==> src/rtl/config_pkg.sv <==
// Shared constants and types for the serial configuration loader.
package config_pkg;

  localparam int         DEFAULT_CFG_W = 5;
  localparam logic [7:0] SYNC_WORD     = 8'hA5;

  typedef enum logic [2:0] {
    ST_IDLE  = 3'd0,
    ST_SYNC  = 3'd1,
    ST_LOAD  = 3'd2,
    ST_DONE  = 3'd3,
    ST_ERROR = 3'd4
  } cfg_state_t;

  typedef logic [DEFAULT_CFG_W-1:0] cfg_word_t;

endpackage

==> src/rtl/cfg_deserializer.sv <==
// LSB-first word deserializer; pulses word_valid on the beat that completes a word.
// With CFG_LOADER_PARITY_EN each word carries a trailing even-parity bit.
module cfg_deserializer
  import config_pkg::*;
#(
  parameter int CFG_W = DEFAULT_CFG_W
) (
  input  logic             clk,
  input  logic             reset,
  input  logic             clear,
  input  logic             accept,
  input  logic             bit_in,
  output logic             word_valid,
  output logic             parity_ok,
  output logic [CFG_W-1:0] word
);

`ifdef CFG_LOADER_PARITY_EN
  localparam int BEATS = CFG_W + 1;
`else
  localparam int BEATS = CFG_W;
`endif
  localparam int CW = $clog2(BEATS + 1);

  logic [CW-1:0]    cnt;
  logic [CFG_W-1:0] shreg;
  logic             last;

  assign last       = (cnt == CW'(BEATS - 1));
  assign word_valid = accept && last;

  // word is the register contents with the current beat merged in
  always_comb begin
    word = shreg;
    if (cnt < CW'(CFG_W)) word[cnt] = bit_in;
  end

`ifdef CFG_LOADER_PARITY_EN
  assign parity_ok = ~(^shreg ^ bit_in);
`else
  assign parity_ok = 1'b1;
`endif

  always_ff @(posedge clk or negedge reset) begin
    if (!reset) begin
      cnt   <= '0;
      shreg <= '0;
    end else if (clear) begin
      cnt   <= '0;
      shreg <= '0;
    end else if (accept) begin
      if (last) begin
        cnt   <= '0;
        shreg <= '0;
      end else begin
        cnt   <= cnt + 1'b1;
        shreg <= word;
      end
    end
  end

endmodule

==> src/rtl/config_loader.sv <==
// Serial configuration loader: sync-word hunt, then one word per logic block with a one-hot strobe.
// Optional per-word even parity is enabled by defining CFG_LOADER_PARITY_EN.
//
// state | meaning
// IDLE  | waiting for start, not accepting bits
// SYNC  | shifting bits until SYNC_WORD is seen
// LOAD  | deserializing and writing block words
// DONE  | all blocks written, done held until start
// ERROR | parity failure, error held until start
module config_loader
  import config_pkg::*;
#(
  parameter int NUM_BLOCKS = 4,
  parameter int CFG_W      = DEFAULT_CFG_W
) (
  input  logic                  clk,
  input  logic                  reset,
  input  logic                  start,
  input  logic                  bit_in,
  input  logic                  bit_valid,
  output logic                  bit_ready,
  output logic [CFG_W-1:0]      cfg_out,
  output logic [NUM_BLOCKS-1:0] cfg_we,
  output logic                  busy,
  output logic                  done,
  output logic                  error
);

  localparam logic [2:0] S_IDLE  = 3'd0;
  localparam logic [2:0] S_SYNC  = 3'd1;
  localparam logic [2:0] S_LOAD  = 3'd2;
  localparam logic [2:0] S_DONE  = 3'd3;
  localparam logic [2:0] S_ERROR = 3'd4;
  localparam int IW = (NUM_BLOCKS > 1) ? $clog2(NUM_BLOCKS) : 1;

  logic [2:0]       state;
  logic [7:0]       sync_q;
  logic [7:0]       sync_shift;
  logic [IW-1:0]    idx;
  logic             accept;
  logic             word_valid;
  logic             parity_ok;
  logic [CFG_W-1:0] word;

  assign busy       = (state == S_SYNC) || (state == S_LOAD);
  assign bit_ready  = busy;
  assign accept     = bit_valid && bit_ready;
  assign done       = (state == S_DONE);
  assign sync_shift = {sync_q[6:0], bit_in};

`ifdef CFG_LOADER_PARITY_EN
  assign error = (state == S_ERROR);
`else
  assign error = 1'b0;
`endif

  cfg_deserializer #(.CFG_W(CFG_W)) u_deser (
    .clk        (clk),
    .reset      (reset),
    .clear      (state != S_LOAD),
    .accept     (accept && (state == S_LOAD)),
    .bit_in     (bit_in),
    .word_valid (word_valid),
    .parity_ok  (parity_ok),
    .word       (word)
  );

  always_ff @(posedge clk or negedge reset) begin
    if (!reset) begin
      state   <= S_IDLE;
      sync_q  <= '0;
      idx     <= '0;
      cfg_out <= '0;
      cfg_we  <= '0;
    end else begin
      cfg_we <= '0;
      case (state)
        S_IDLE, S_DONE, S_ERROR: begin
          if (start) begin
            state  <= S_SYNC;
            sync_q <= '0;
          end
        end
        S_SYNC: begin
          if (accept) begin
            if (sync_shift == SYNC_WORD) begin
              state  <= S_LOAD;
              sync_q <= '0;
              idx    <= '0;
            end else begin
              sync_q <= sync_shift;
            end
          end
        end
        S_LOAD: begin
          if (word_valid) begin
            if (parity_ok) begin
              cfg_out <= word;
              cfg_we  <= NUM_BLOCKS'(1) << idx;
              idx     <= idx + 1'b1;
              if (idx == IW'(NUM_BLOCKS - 1)) state <= S_DONE;
            end else begin
              state <= S_ERROR;
            end
          end
        end
        default: state <= S_IDLE;
      endcase
    end
  end

endmodule

==> config.mk <==
export PLATFORM = asap7
export DESIGN_NAME = config_loader
export DESIGN_NICKNAME = d
export VERILOG_FILES = /design/src/rtl/config_pkg.sv /design/src/rtl/cfg_deserializer.sv /design/src/rtl/config_loader.sv
export SDC_FILE = /design/constraint.sdc
export NUM_CORES = 1
export LEC_CHECK = 0
export BUFFER_PORTS_ARGS = -buffer_cell BUFx2_ASAP7_75t_R
export CORE_ASPECT_RATIO = 1.2
export CORE_MARGIN = 1.5
export CORE_UTILIZATION = 58
export CORNER = TC
export DETAILED_ROUTE_END_ITERATION = 10
export PLACE_DENSITY = 0.85
export SETUP_SLACK_MARGIN = 40.0
export SYNTH_ARGS = -nofsm -noshare
export SYNTH_HDL_FRONTEND = slang
export SYNTH_SLANG_ARGS = --single-unit
==> constraint.sdc <==
# times in ps, capacitances in fF
create_clock -name clk -period 360 [get_ports clk]
set_clock_uncertainty 20 [all_clocks]
set_input_delay 18 -clock clk [delete_from_list [all_inputs] [get_ports clk]]
set_output_delay 18 -clock clk [all_outputs]
set_load 1 [all_outputs]
==> results of run 1 <==
-- repair_timing --
action                                 4_1_cts  5_1_grt
setup endpoints to repair                    0        0
hold buffers                                11        0
endpoints found under the hold margin       36        0
-- logic make-up after synthesis --
kind of cell / Yosys count
xor+xnor: 1
flops: 27
buf+inv: 38
other cells: 2
simple gates: 48
compound gates: 36
-- final cells by class --
type | instances | area [µm²]
Sequential cell | 27 | 10.2
Multi-Input combinational cell | 85 | 9.49
Timing Repair Buffer | 29 | 2.14
Fill cell | 166 | 9.90
Clock buffer | 4 | 0.423
Tie cell | 28 | 1.22
Inverter | 28 | 1.22
Tap cell | 48 | 1.40
-- path summary, 6_finish.rpt --
kind                                 from  slack [ps]  depth (start not counted)          endpoint
max                        u_deser.cnt[0]          61                          4            idx[1]
min                                 reset        -0.5                          4         cfg_we[3]
max reg2reg                u_deser.cnt[0]          61                          4            idx[1]
min reg2reg                     sync_q[4]          33                          1         sync_q[4]
max in group asynchronous           reset         284                          4         sync_q[0]
min in group clk                   bit_in           6                          4  u_deser.shreg[0]
-- per-stage QoR --
stage          utilization [%]  hold slack, ps  area, µm²
2_1_floorplan                -           -23.2       23.1
3_3_place_gp              69.1            20.2       24.9
3_5_place_dp              69.1            20.5       24.9
4_1_cts                   72.5            3.33       26.1
5_1_grt                   72.5            3.77       26.1
6_report                  72.5          -0.493       26.1
-- power breakdown --
part           switching, W  leakage (nW)  internal (W)
clock             0.0000260         0.512     0.0000203
combinational     0.0000123          13.7    0.00000941
sequential       0.00000423          4.27     0.0000632
total             0.0000425          18.5     0.0000929
-- registers in the layout, summed over array words and instances, names as in the netlist --
register / count
cfg_out: 5
u_deser.shreg: 4
cfg_we: 4
idx: 2
state: 2
u_deser.cnt: 3
sync_q: 7
-- routing by layer --
metal  share of wire [%]  up-vias
M1                     -      582
M2                    35      797
M3                    55       82
M4                   7.0       14
M5                   3.1        0
M6                     0        0
M7                     0        -
-- worst register-to-register path, delay by kind of cell, from the launching register on --
| kind | cells | stage delay (ps) |
|---|---|---|
| AND/OR/NAND/NOR | 3 | 132 |
| flip-flops | 1 | 105 |
| AO/OA/AOI/OAI | 1 | 42 |
-- cells in the final DEF (no fill, tap or decap) --
master / count
AND2x2: 9
AND3x1: 6
AND4x1: 5
AND5x1: 3
AO21x1: 7
AO31x2: 4
AOI211x1: 2
AOI21x1: 3
AOI221x1: 1
BUFx10: 1
BUFx2: 30
BUFx3: 2
DFFASRHQNx1: 27
INVx1: 28
NAND2x1: 4
NAND3x2: 1
NOR2x1: 3
OA211x2: 4
OA21x2: 5
OAI21x1: 7
OAI22x1: 3
OR2x2: 2
OR3x1: 9
OR4x1: 6
TIEHIx1: 27
TIELOx1: 1
XOR2x2: 1
==> out/qor.txt, run 1 <==
most common library cells after synthesis: INVx1 (28), DFFASRHQNx1 (27), AND2x2 (9), OR3x1 (9)
Worst EP arrival: 329 ps
Die X-Extent: 8.61 µm
I/O pin count: 18
Least-Margin Pin Slew: 119 ps
peak supply drop: 3.59 mV
simple logic cell fraction of the synthesized area: 21.2%
CTS buffer count: 3
fin cells: 249
CTS tree: done
first-pass GRT wire length: 604 µm
most frequent cell after synthesis: INVx1
routed wire length: 356 µm
M2 Use GR: 11.1%
crit path max-delay cell type: DFFASRHQNx1
CP Cell Sequence: NAND3x2 -> OR4x1 -> OR3x1 -> OA211x2
maxcap violations: 0
outcome: complete, but fails checks
post-CTS setup buffers: 0
Largest delay share family, worst path: simple AND/OR/NAND/NOR gates
Final Slew Violations: 0
Post-synth top flop: DFFASRHQNx1
dpl cells: 234
XOR/XNOR share of the synthesized area: 0.731%
post-layout net count: 207
share of layout cells above drive strength 1: 29.4%
syn avg cell area: 0.144 µm²
Required @ worst endpoint: 390 ps
CP bufs+invs: 0
total power: 0.000135 W
post-route ant nets: 0
Global Route M4 Usage: 1.33%
Detail Route M4 WL: 25 µm
largest family of logic cells by synthesized area: compound AO/OA/AOI/OAI gates
#FFs+latches synth: 27
Rows: 24
path category of the worst min-delay check: in2async
synthesized-area fraction occupied by adder cells: 0%
RD Place Congestion: 0.496
Setup violations, final: 0
register area share after synthesis: 46.6%
CP Capture Type: flop
Static Leak: 18.5 nW
CTS H-Tree Depth: 1
Iter 0 DRT Violations: 69
top-area cell type share of the netlist area: 46.6%
DR vias: 1475
Worst Hold Slack: -0.493 ps
number of gates resized after CTS: 0
Die Y: 9.74 µm
busiest grt layer: M3
pwr dens: 5180 nW/µm²
setup ws final: 60.6 ps
yosys warns: 1
WL M3: 196 µm
Synth area leaders: DFFASRHQNx1 (47%), INVx1 (5.6%), AO31x2 (4.3%), OAI21x1 (3.7%), AND2x2 (3.6%)
Placeable Area: 36.0 µm²
drt first pass iters: 3
number of diodes: 0
Worst-path clk slew: 45 ps
clock buffer depth: 2
Final min period: 299 ps
post-synthesis compound-gate area fraction: 21.3%
GRT overflow: 0
Root Buffer: BUFx2
M2 wire length: 123 µm
largest net degree at the start of global routing: 28
IO Port Bufs: 16
Worst slew margin: 62.8%
RSZ-0062 raised after global routing: false
Hold Violations, Final: 1
setup_tns: 0 ps
Worst-Skew Late Latency: 51 ps
GRT M3 Usage: 11.3%
highest clock rate: 3.34 GHz
violated checks: hold timing
synthesized instance count: 152
DP Worst Slack: 68.1 ps
Final period util: 83.2%
DPL Wire Length: 271 µm
Total GRT Usage: 5.25%
WL per Instance: 1.43 µm
Setup CP Type: reg2reg
Yosys top cell by area: DFFASRHQNx1
Initial Util: 60.9%
number of global-route vias before repair: 1317
# DRC: 0
type of origin of the critical path: flop
total die area: 83.9 µm²
Syn-to-layout area delta: 19.1%
Avg Vias per Cell: 5.92
CTS sink cnt: 27
crit path max fanout: 11
Yosys cell types: 27
CP peak stage delay: 105 ps
Synth Cell Area: 21.9 µm²
fraction of registers with async set/reset: 100%
Note: power is estimated with default switching activity, not from simulation.
==> run 2, diff against run 1 <==
- clock period: 360 -> 308 ps (I/O delays scaled with it)
==> out/qor.txt, run 2 (same netlist as run 1, synthesis figures left out) <==
DPL Wire Length: 300 µm (was 271 µm)
type of origin of the critical path: flop (unchanged)
total die area: 83.9 µm² (unchanged)
worst r2r src: state[0] (was u_deser.cnt[0])
Final period util: 86.8% (was 83.2%)
outcome: complete, but fails checks (unchanged)
Syn-to-layout area delta: 22.3% (was 19.1%)
GRT overflow: 0 (unchanged)
Required @ worst endpoint: 329 ps (was 390 ps)
CTS buffer count: 3 (unchanged)
dpl cells: 238 (was 234)
Final Util: 74.4% (was 72.5%)
maxcap violations: 0 (unchanged)
pwr dens: 5930 nW/µm² (was 5180 nW/µm²)
RD Place Congestion: 0.502 (was 0.496)
Total GRT Usage: 5.65% (was 5.25%)
crit path max fanout: 15 (was 11)
Root Buffer: BUFx2 (unchanged)
Post-Layout Inst Area: 26.8 µm² (was 26.1 µm²)
CTS H-Tree Depth: 1 (unchanged)
CTS tree: done (unchanged)
largest net degree at the start of global routing: 28 (unchanged)
peak supply drop: 3.86 mV (was 3.59 mV)
Placeable Area: 36.0 µm² (unchanged)
IO Port Bufs: 16 (unchanged)
Least-Margin Pin Slew: 115 ps (was 119 ps)
reg-to-reg endpoint: sync_q[0] (was idx[1])
setup_tns: 0 ps (unchanged)
Worst Hold Slack: -0.666 ps (was -0.493 ps)
Rows: 24 (unchanged)
WL per Instance: 1.53 µm (was 1.43 µm)
max reg flops: 7 (unchanged)
Static Leak: 20.1 nW (was 18.5 nW)
Final Slew Violations: 0 (unchanged)
highest clock rate: 3.74 GHz (was 3.34 GHz)
Initial Util: 60.9% (unchanged)
Worst slew margin: 64.2% (was 62.8%)
Die X-Extent: 8.61 µm (unchanged)
FILL cells: 185 (was 166)
Final min period: 267 ps (was 299 ps)
Post-Place Cell Area: 25.3 µm² (was 24.9 µm²)
clock buffer depth: 2 (unchanged)
fin cells: 257 (was 249)
first-pass GRT wire length: 643 µm (was 604 µm)
Setup violations, final: 0 (unchanged)
commonest non-fill, non-tap cell in the layout: BUFx2 (unchanged)
Worst-path clk slew: 44 ps (was 45 ps)
Hold Violations, Final: 3 (was 1)
CTS sink cnt: 27 (unchanged)
post-layout net count: 215 (was 207)
DR vias: 1560 (was 1475)
# DRC: 0 (unchanged)
CP Capture Type: flop (unchanged)
RSZ-0062 raised after global routing: true (was false)
violated checks: hold timing (unchanged)
Top reg by flops: sync_q (unchanged)
drt first pass iters: 2 (was 3)
Worst-Skew Late Latency: 51 ps (about the same)
CP peak stage delay: 71 ps (was 105 ps)
number of gates resized after CTS: 0 (unchanged)
number of diodes: 0 (unchanged)
Die Y: 9.74 µm (unchanged)
post-route ant nets: 0 (unchanged)
Avg Vias per Cell: 6.07 (was 5.92)
I/O pin count: 18 (unchanged)
Largest regs: sync_q: 7 flops, cfg_out: 5 flops (unchanged)
worst r2r path cells: 5 (was 4)
commonest cells after routing, fill and taps aside: BUFx2 (31), INVx1 (28), DFFASRHQNx1 (27), TIEHIx1 (27) (was BUFx2 (30), INVx1 (28), DFFASRHQNx1 (27), TIEHIx1 (27))
Iter 0 DRT Violations: 63 (was 69)
CP Cell Sequence: BUFx3 -> OA21x2 -> OAI21x1 -> AO31x2 -> BUFx2 (was NAND3x2 -> OR4x1 -> OR3x1 -> OA211x2)
beginning of the critical path: state[0] (was u_deser.cnt[0])
crit path max-delay cell type: DFFASRHQNx1 (unchanged)
path category of the worst min-delay check: in2async (unchanged)
share of layout cells above drive strength 1: 32.1% (was 29.4%)
worst setup path endpoint: sync_q[0] (was idx[1])
Setup CP Type: reg2reg (unchanged)
R2R setup slack: 41 ps (was 61 ps)
Worst EP arrival: 288 ps (was 329 ps)
routed wire length: 392 µm (was 356 µm)
number of global-route vias before repair: 1487 (was 1317)
run 2: cell type report:
type | count | area [µm²] | share of cell area, %
tie cells | 28 | 1.22 | 4.57
well taps | 48 | 1.40 | 5.22
inverters | 28 | 1.22 | 4.57
repair buffers | 37 | 2.83 | 10.5
flip-flops and latches | 27 | 10.2 | 38.2
multi-input cells | 85 | 9.49 | 35.4
clock buffers | 4 | 0.423 | 1.58
run 2: per-stage QoR:
step / worst slack, ps / power (W)
6_report: 40.5 / 0.000159
2_1_floorplan: 41.2 / 0.0000992
5_1_grt: 35.8 / 0.000164
3_5_place_dp: 44.6 / 0.000104
3_3_place_gp: 54.7 / 0.000104
4_1_cts: 42.0 / 0.000159
run 2: worst min-delay path by stage:
stage	slack, ps	cells after the start	to
4_1_cts	1	4	u_deser.shreg[0]
6_report	-0.7	4	state[1]
2_1_floorplan	-26	0	cfg_out[0]
3_3_place_gp	17	1	state[1]
5_1_grt	1	5	state[0]
3_5_place_dp	18	1	state[1]
run 2: power breakdown:
part | total, W | leakage [nW] | switching [W] | internal (W)
Clock | 0.0000543 | 0.512 | 0.0000306 | 0.0000237
Sequential | 0.0000786 | 4.27 | 0.00000471 | 0.0000739
Combinational | 0.0000261 | 15.3 | 0.0000148 | 0.0000112
run 2: repair_timing:
action | 4_1_cts | 5_1_grt
setup buffers | 0 | 3
hold buffers | 11 | 1
hold endpoints to repair | 36 | 1
setup endpoints to repair | 0 | 3
run 2: critical path: cells and delay by family (launching register included):
family,cells,cell delay [ps]
buffers and inverters,2,54
AOI/OAI and AO/OA,3,108
DFF,1,71
run 2: per-layer routing:
metal | up-vias | part of all wire [%] | global-route usage (%) | wire (µm)
M7 | - | 0 | 0 | 0
M6 | 0 | 0 | 0 | 0
M5 | 0 | 2.8 | 1.68 | 11
M4 | 17 | 8.4 | 1.33 | 33
M3 | 104 | 57 | 13.1 | 225
M2 | 841 | 31 | 10.8 | 121
M1 | 598 | - | - | -
==> run 3, diff against run 2 <==
- GPL_TIMING_DRIVEN: unset -> 0
==> out/qor.txt, run 3 (same netlist as run 1, synthesis figures left out) <==
Die X-Extent: 8.61 µm (unchanged)
share of layout cells above drive strength 1: 35.5% (was 32.1%)
Worst-path clk slew: 44 ps (about the same)
post-layout net count: 220 (was 215)
Placeable Area: 36.0 µm² (unchanged)
Iter 0 DRT Violations: 30 (was 63)
outcome: completed (was complete, but fails checks)
Worst-Skew Late Latency: 50 ps (was 51 ps)
I/O pin count: 18 (unchanged)
Syn-to-layout area delta: 25.6% (was 22.3%)
Hold Violations, Final: 0 (was 3)
post-route ant nets: 0 (unchanged)
Root Buffer: BUFx2 (unchanged)
IO Port Bufs: 16 (unchanged)
Avg Vias per Cell: 5.92 (was 6.07)
Post-Layout Inst Area: 27.6 µm² (was 26.8 µm²)
Static Leak: 21.9 nW (was 20.1 nW)
Worst Hold Slack: 1.56 ps (was -0.666 ps)
Final period util: 86.2% (was 86.8%)
path category of the worst min-delay check: in2async (unchanged)
Die Y: 9.74 µm (unchanged)
clock buffer depth: 2 (unchanged)
first-pass GRT wire length: 637 µm (was 643 µm)
largest net degree at the start of global routing: 28 (unchanged)
CTS H-Tree Depth: 1 (unchanged)
WL per Instance: 1.45 µm (was 1.53 µm)
DPL Wire Length: 287 µm (was 300 µm)
crit path max fanout: 4 (was 15)
worst r2r path cells: 5 (unchanged)
total die area: 83.9 µm² (unchanged)
Top reg by flops: sync_q (unchanged)
drt first pass iters: 3 (was 2)
pwr dens: 5770 nW/µm² (was 5930 nW/µm²)
worst r2r src: state[0] (unchanged)
RSZ-0062 raised after global routing: true (unchanged)
number of global-route vias before repair: 1488 (was 1487)
# DRC: 0 (unchanged)
CTS buffer count: 3 (unchanged)
Required @ worst endpoint: 273 ps (was 329 ps)
R2R setup slack: 43 ps (was 41 ps)
Least-Margin Pin Slew: 111 ps (was 115 ps)
reg-to-reg endpoint: idx[1] (was sync_q[0])
RD Place Congestion: 0.490 (was 0.502)
Total GRT Usage: 5.52% (was 5.65%)
routed wire length: 380 µm (was 392 µm)
highest clock rate: 3.77 GHz (was 3.74 GHz)
Rows: 24 (unchanged)
peak supply drop: 3.76 mV (was 3.86 mV)
Largest regs: sync_q: 7 flops, cfg_out: 5 flops (unchanged)
CTS tree: done (unchanged)
commonest cells after routing, fill and taps aside: BUFx2 (31), DFFASRHQNx1 (27), TIEHIx1 (27), INVx1 (25), BUFx3 (10) (was BUFx2 (31), INVx1 (28), DFFASRHQNx1 (27), TIEHIx1 (27))
Setup CP Type: reg2out (was reg2reg)
CTS sink cnt: 27 (unchanged)
CP Capture Type: output port (was flop)
DR vias: 1551 (was 1560)
commonest non-fill, non-tap cell in the layout: BUFx2 (unchanged)
Final Slew Violations: 0 (unchanged)
setup_tns: 0 ps (unchanged)
Final min period: 266 ps (was 267 ps)
Post-Place Cell Area: 25.6 µm² (was 25.3 µm²)
Worst slew margin: 65.2% (was 64.2%)
max reg flops: 7 (unchanged)
total power: 0.000159 W (about the same)
type of origin of the critical path: flop (unchanged)
maxcap violations: 0 (unchanged)
FILL cells: 161 (was 185)
Initial Util: 60.9% (unchanged)
number of diodes: 0 (unchanged)
Setup violations, final: 0 (unchanged)
GRT overflow: 0 (unchanged)
Worst EP arrival: 230 ps (was 288 ps)
-- run 3: cell count changes in the layout (fill, tap and decap cells not counted) --
cell	change
BUFx6f	+4
INVx1	-3
INVx2	+3
AND3x1	-1
AND3x2	+1
BUFx3	+1
-- run 3: through the flow --
step	worst slack (ps)	util [%]	cells
6_report	42.5	76.5	262
5_1_grt	37.1	76.5	262
3_5_place_dp	23.1	71.2	242
2_1_floorplan	41.2	-	178
4_1_cts	39.3	75.6	260
3_3_place_gp	25.9	71.2	242
-- run 3: what timing repair did --
action,in CTS,in global routing
setup buffers,4,2
hold buffers,10,0
pin swaps,1,2
hold endpoints to repair,32,0
setup endpoints to repair,6,8
resized for setup,3,7
-- run 3: layout make-up --
type / instances / area (µm²) / share of cell area [%]
well taps: 48 / 1.40 / 5.08
clock buffers: 4 / 0.423 / 1.53
inverters: 28 / 1.27 / 4.60
plain buffers: 10 / 1.01 / 3.65
repair buffers: 32 / 2.49 / 9.05
tie cells: 28 / 1.22 / 4.44
flip-flops and latches: 27 / 10.2 / 37.1
multi-input cells: 85 / 9.51 / 34.5
-- run 3: routing by layer --
metal	wire length, µm	GRT usage, %	vias up
M3	215	12.6	96
M4	29	0.905	14
M6	0	0	0
M5	9	1.35	0
M7	0	0	-
M1	-	-	608
M2	126	11.5	833
-- run 3: critical path: stages (launching register included) --
cell and delay (ps):
DFFASRHQNx1 86, BUFx6f 29, XOR2x2 33, BUFx3 18
BUFx6f 14
-- run 3: worst max-delay path by stage --
stage | startpoint | end | slack (ps) | cells after the start
6_report | state[0] | busy | 42 | 4
5_1_grt | state[0] | busy | 37 | 4
4_1_cts | state[0] | busy | 39 | 4
3_5_place_dp | state[0] | idx[1] | 23 | 5
3_3_place_gp | state[0] | idx[1] | 26 | 5
2_1_floorplan | state[0] | idx[1] | 41 | 5
-- run 3: where the power goes --
group	internal (W)	switching (W)	total (W)
sequential	0.0000739	0.00000474	0.0000786
combinational	0.0000120	0.0000148	0.0000269
clock	0.0000237	0.0000297	0.0000535
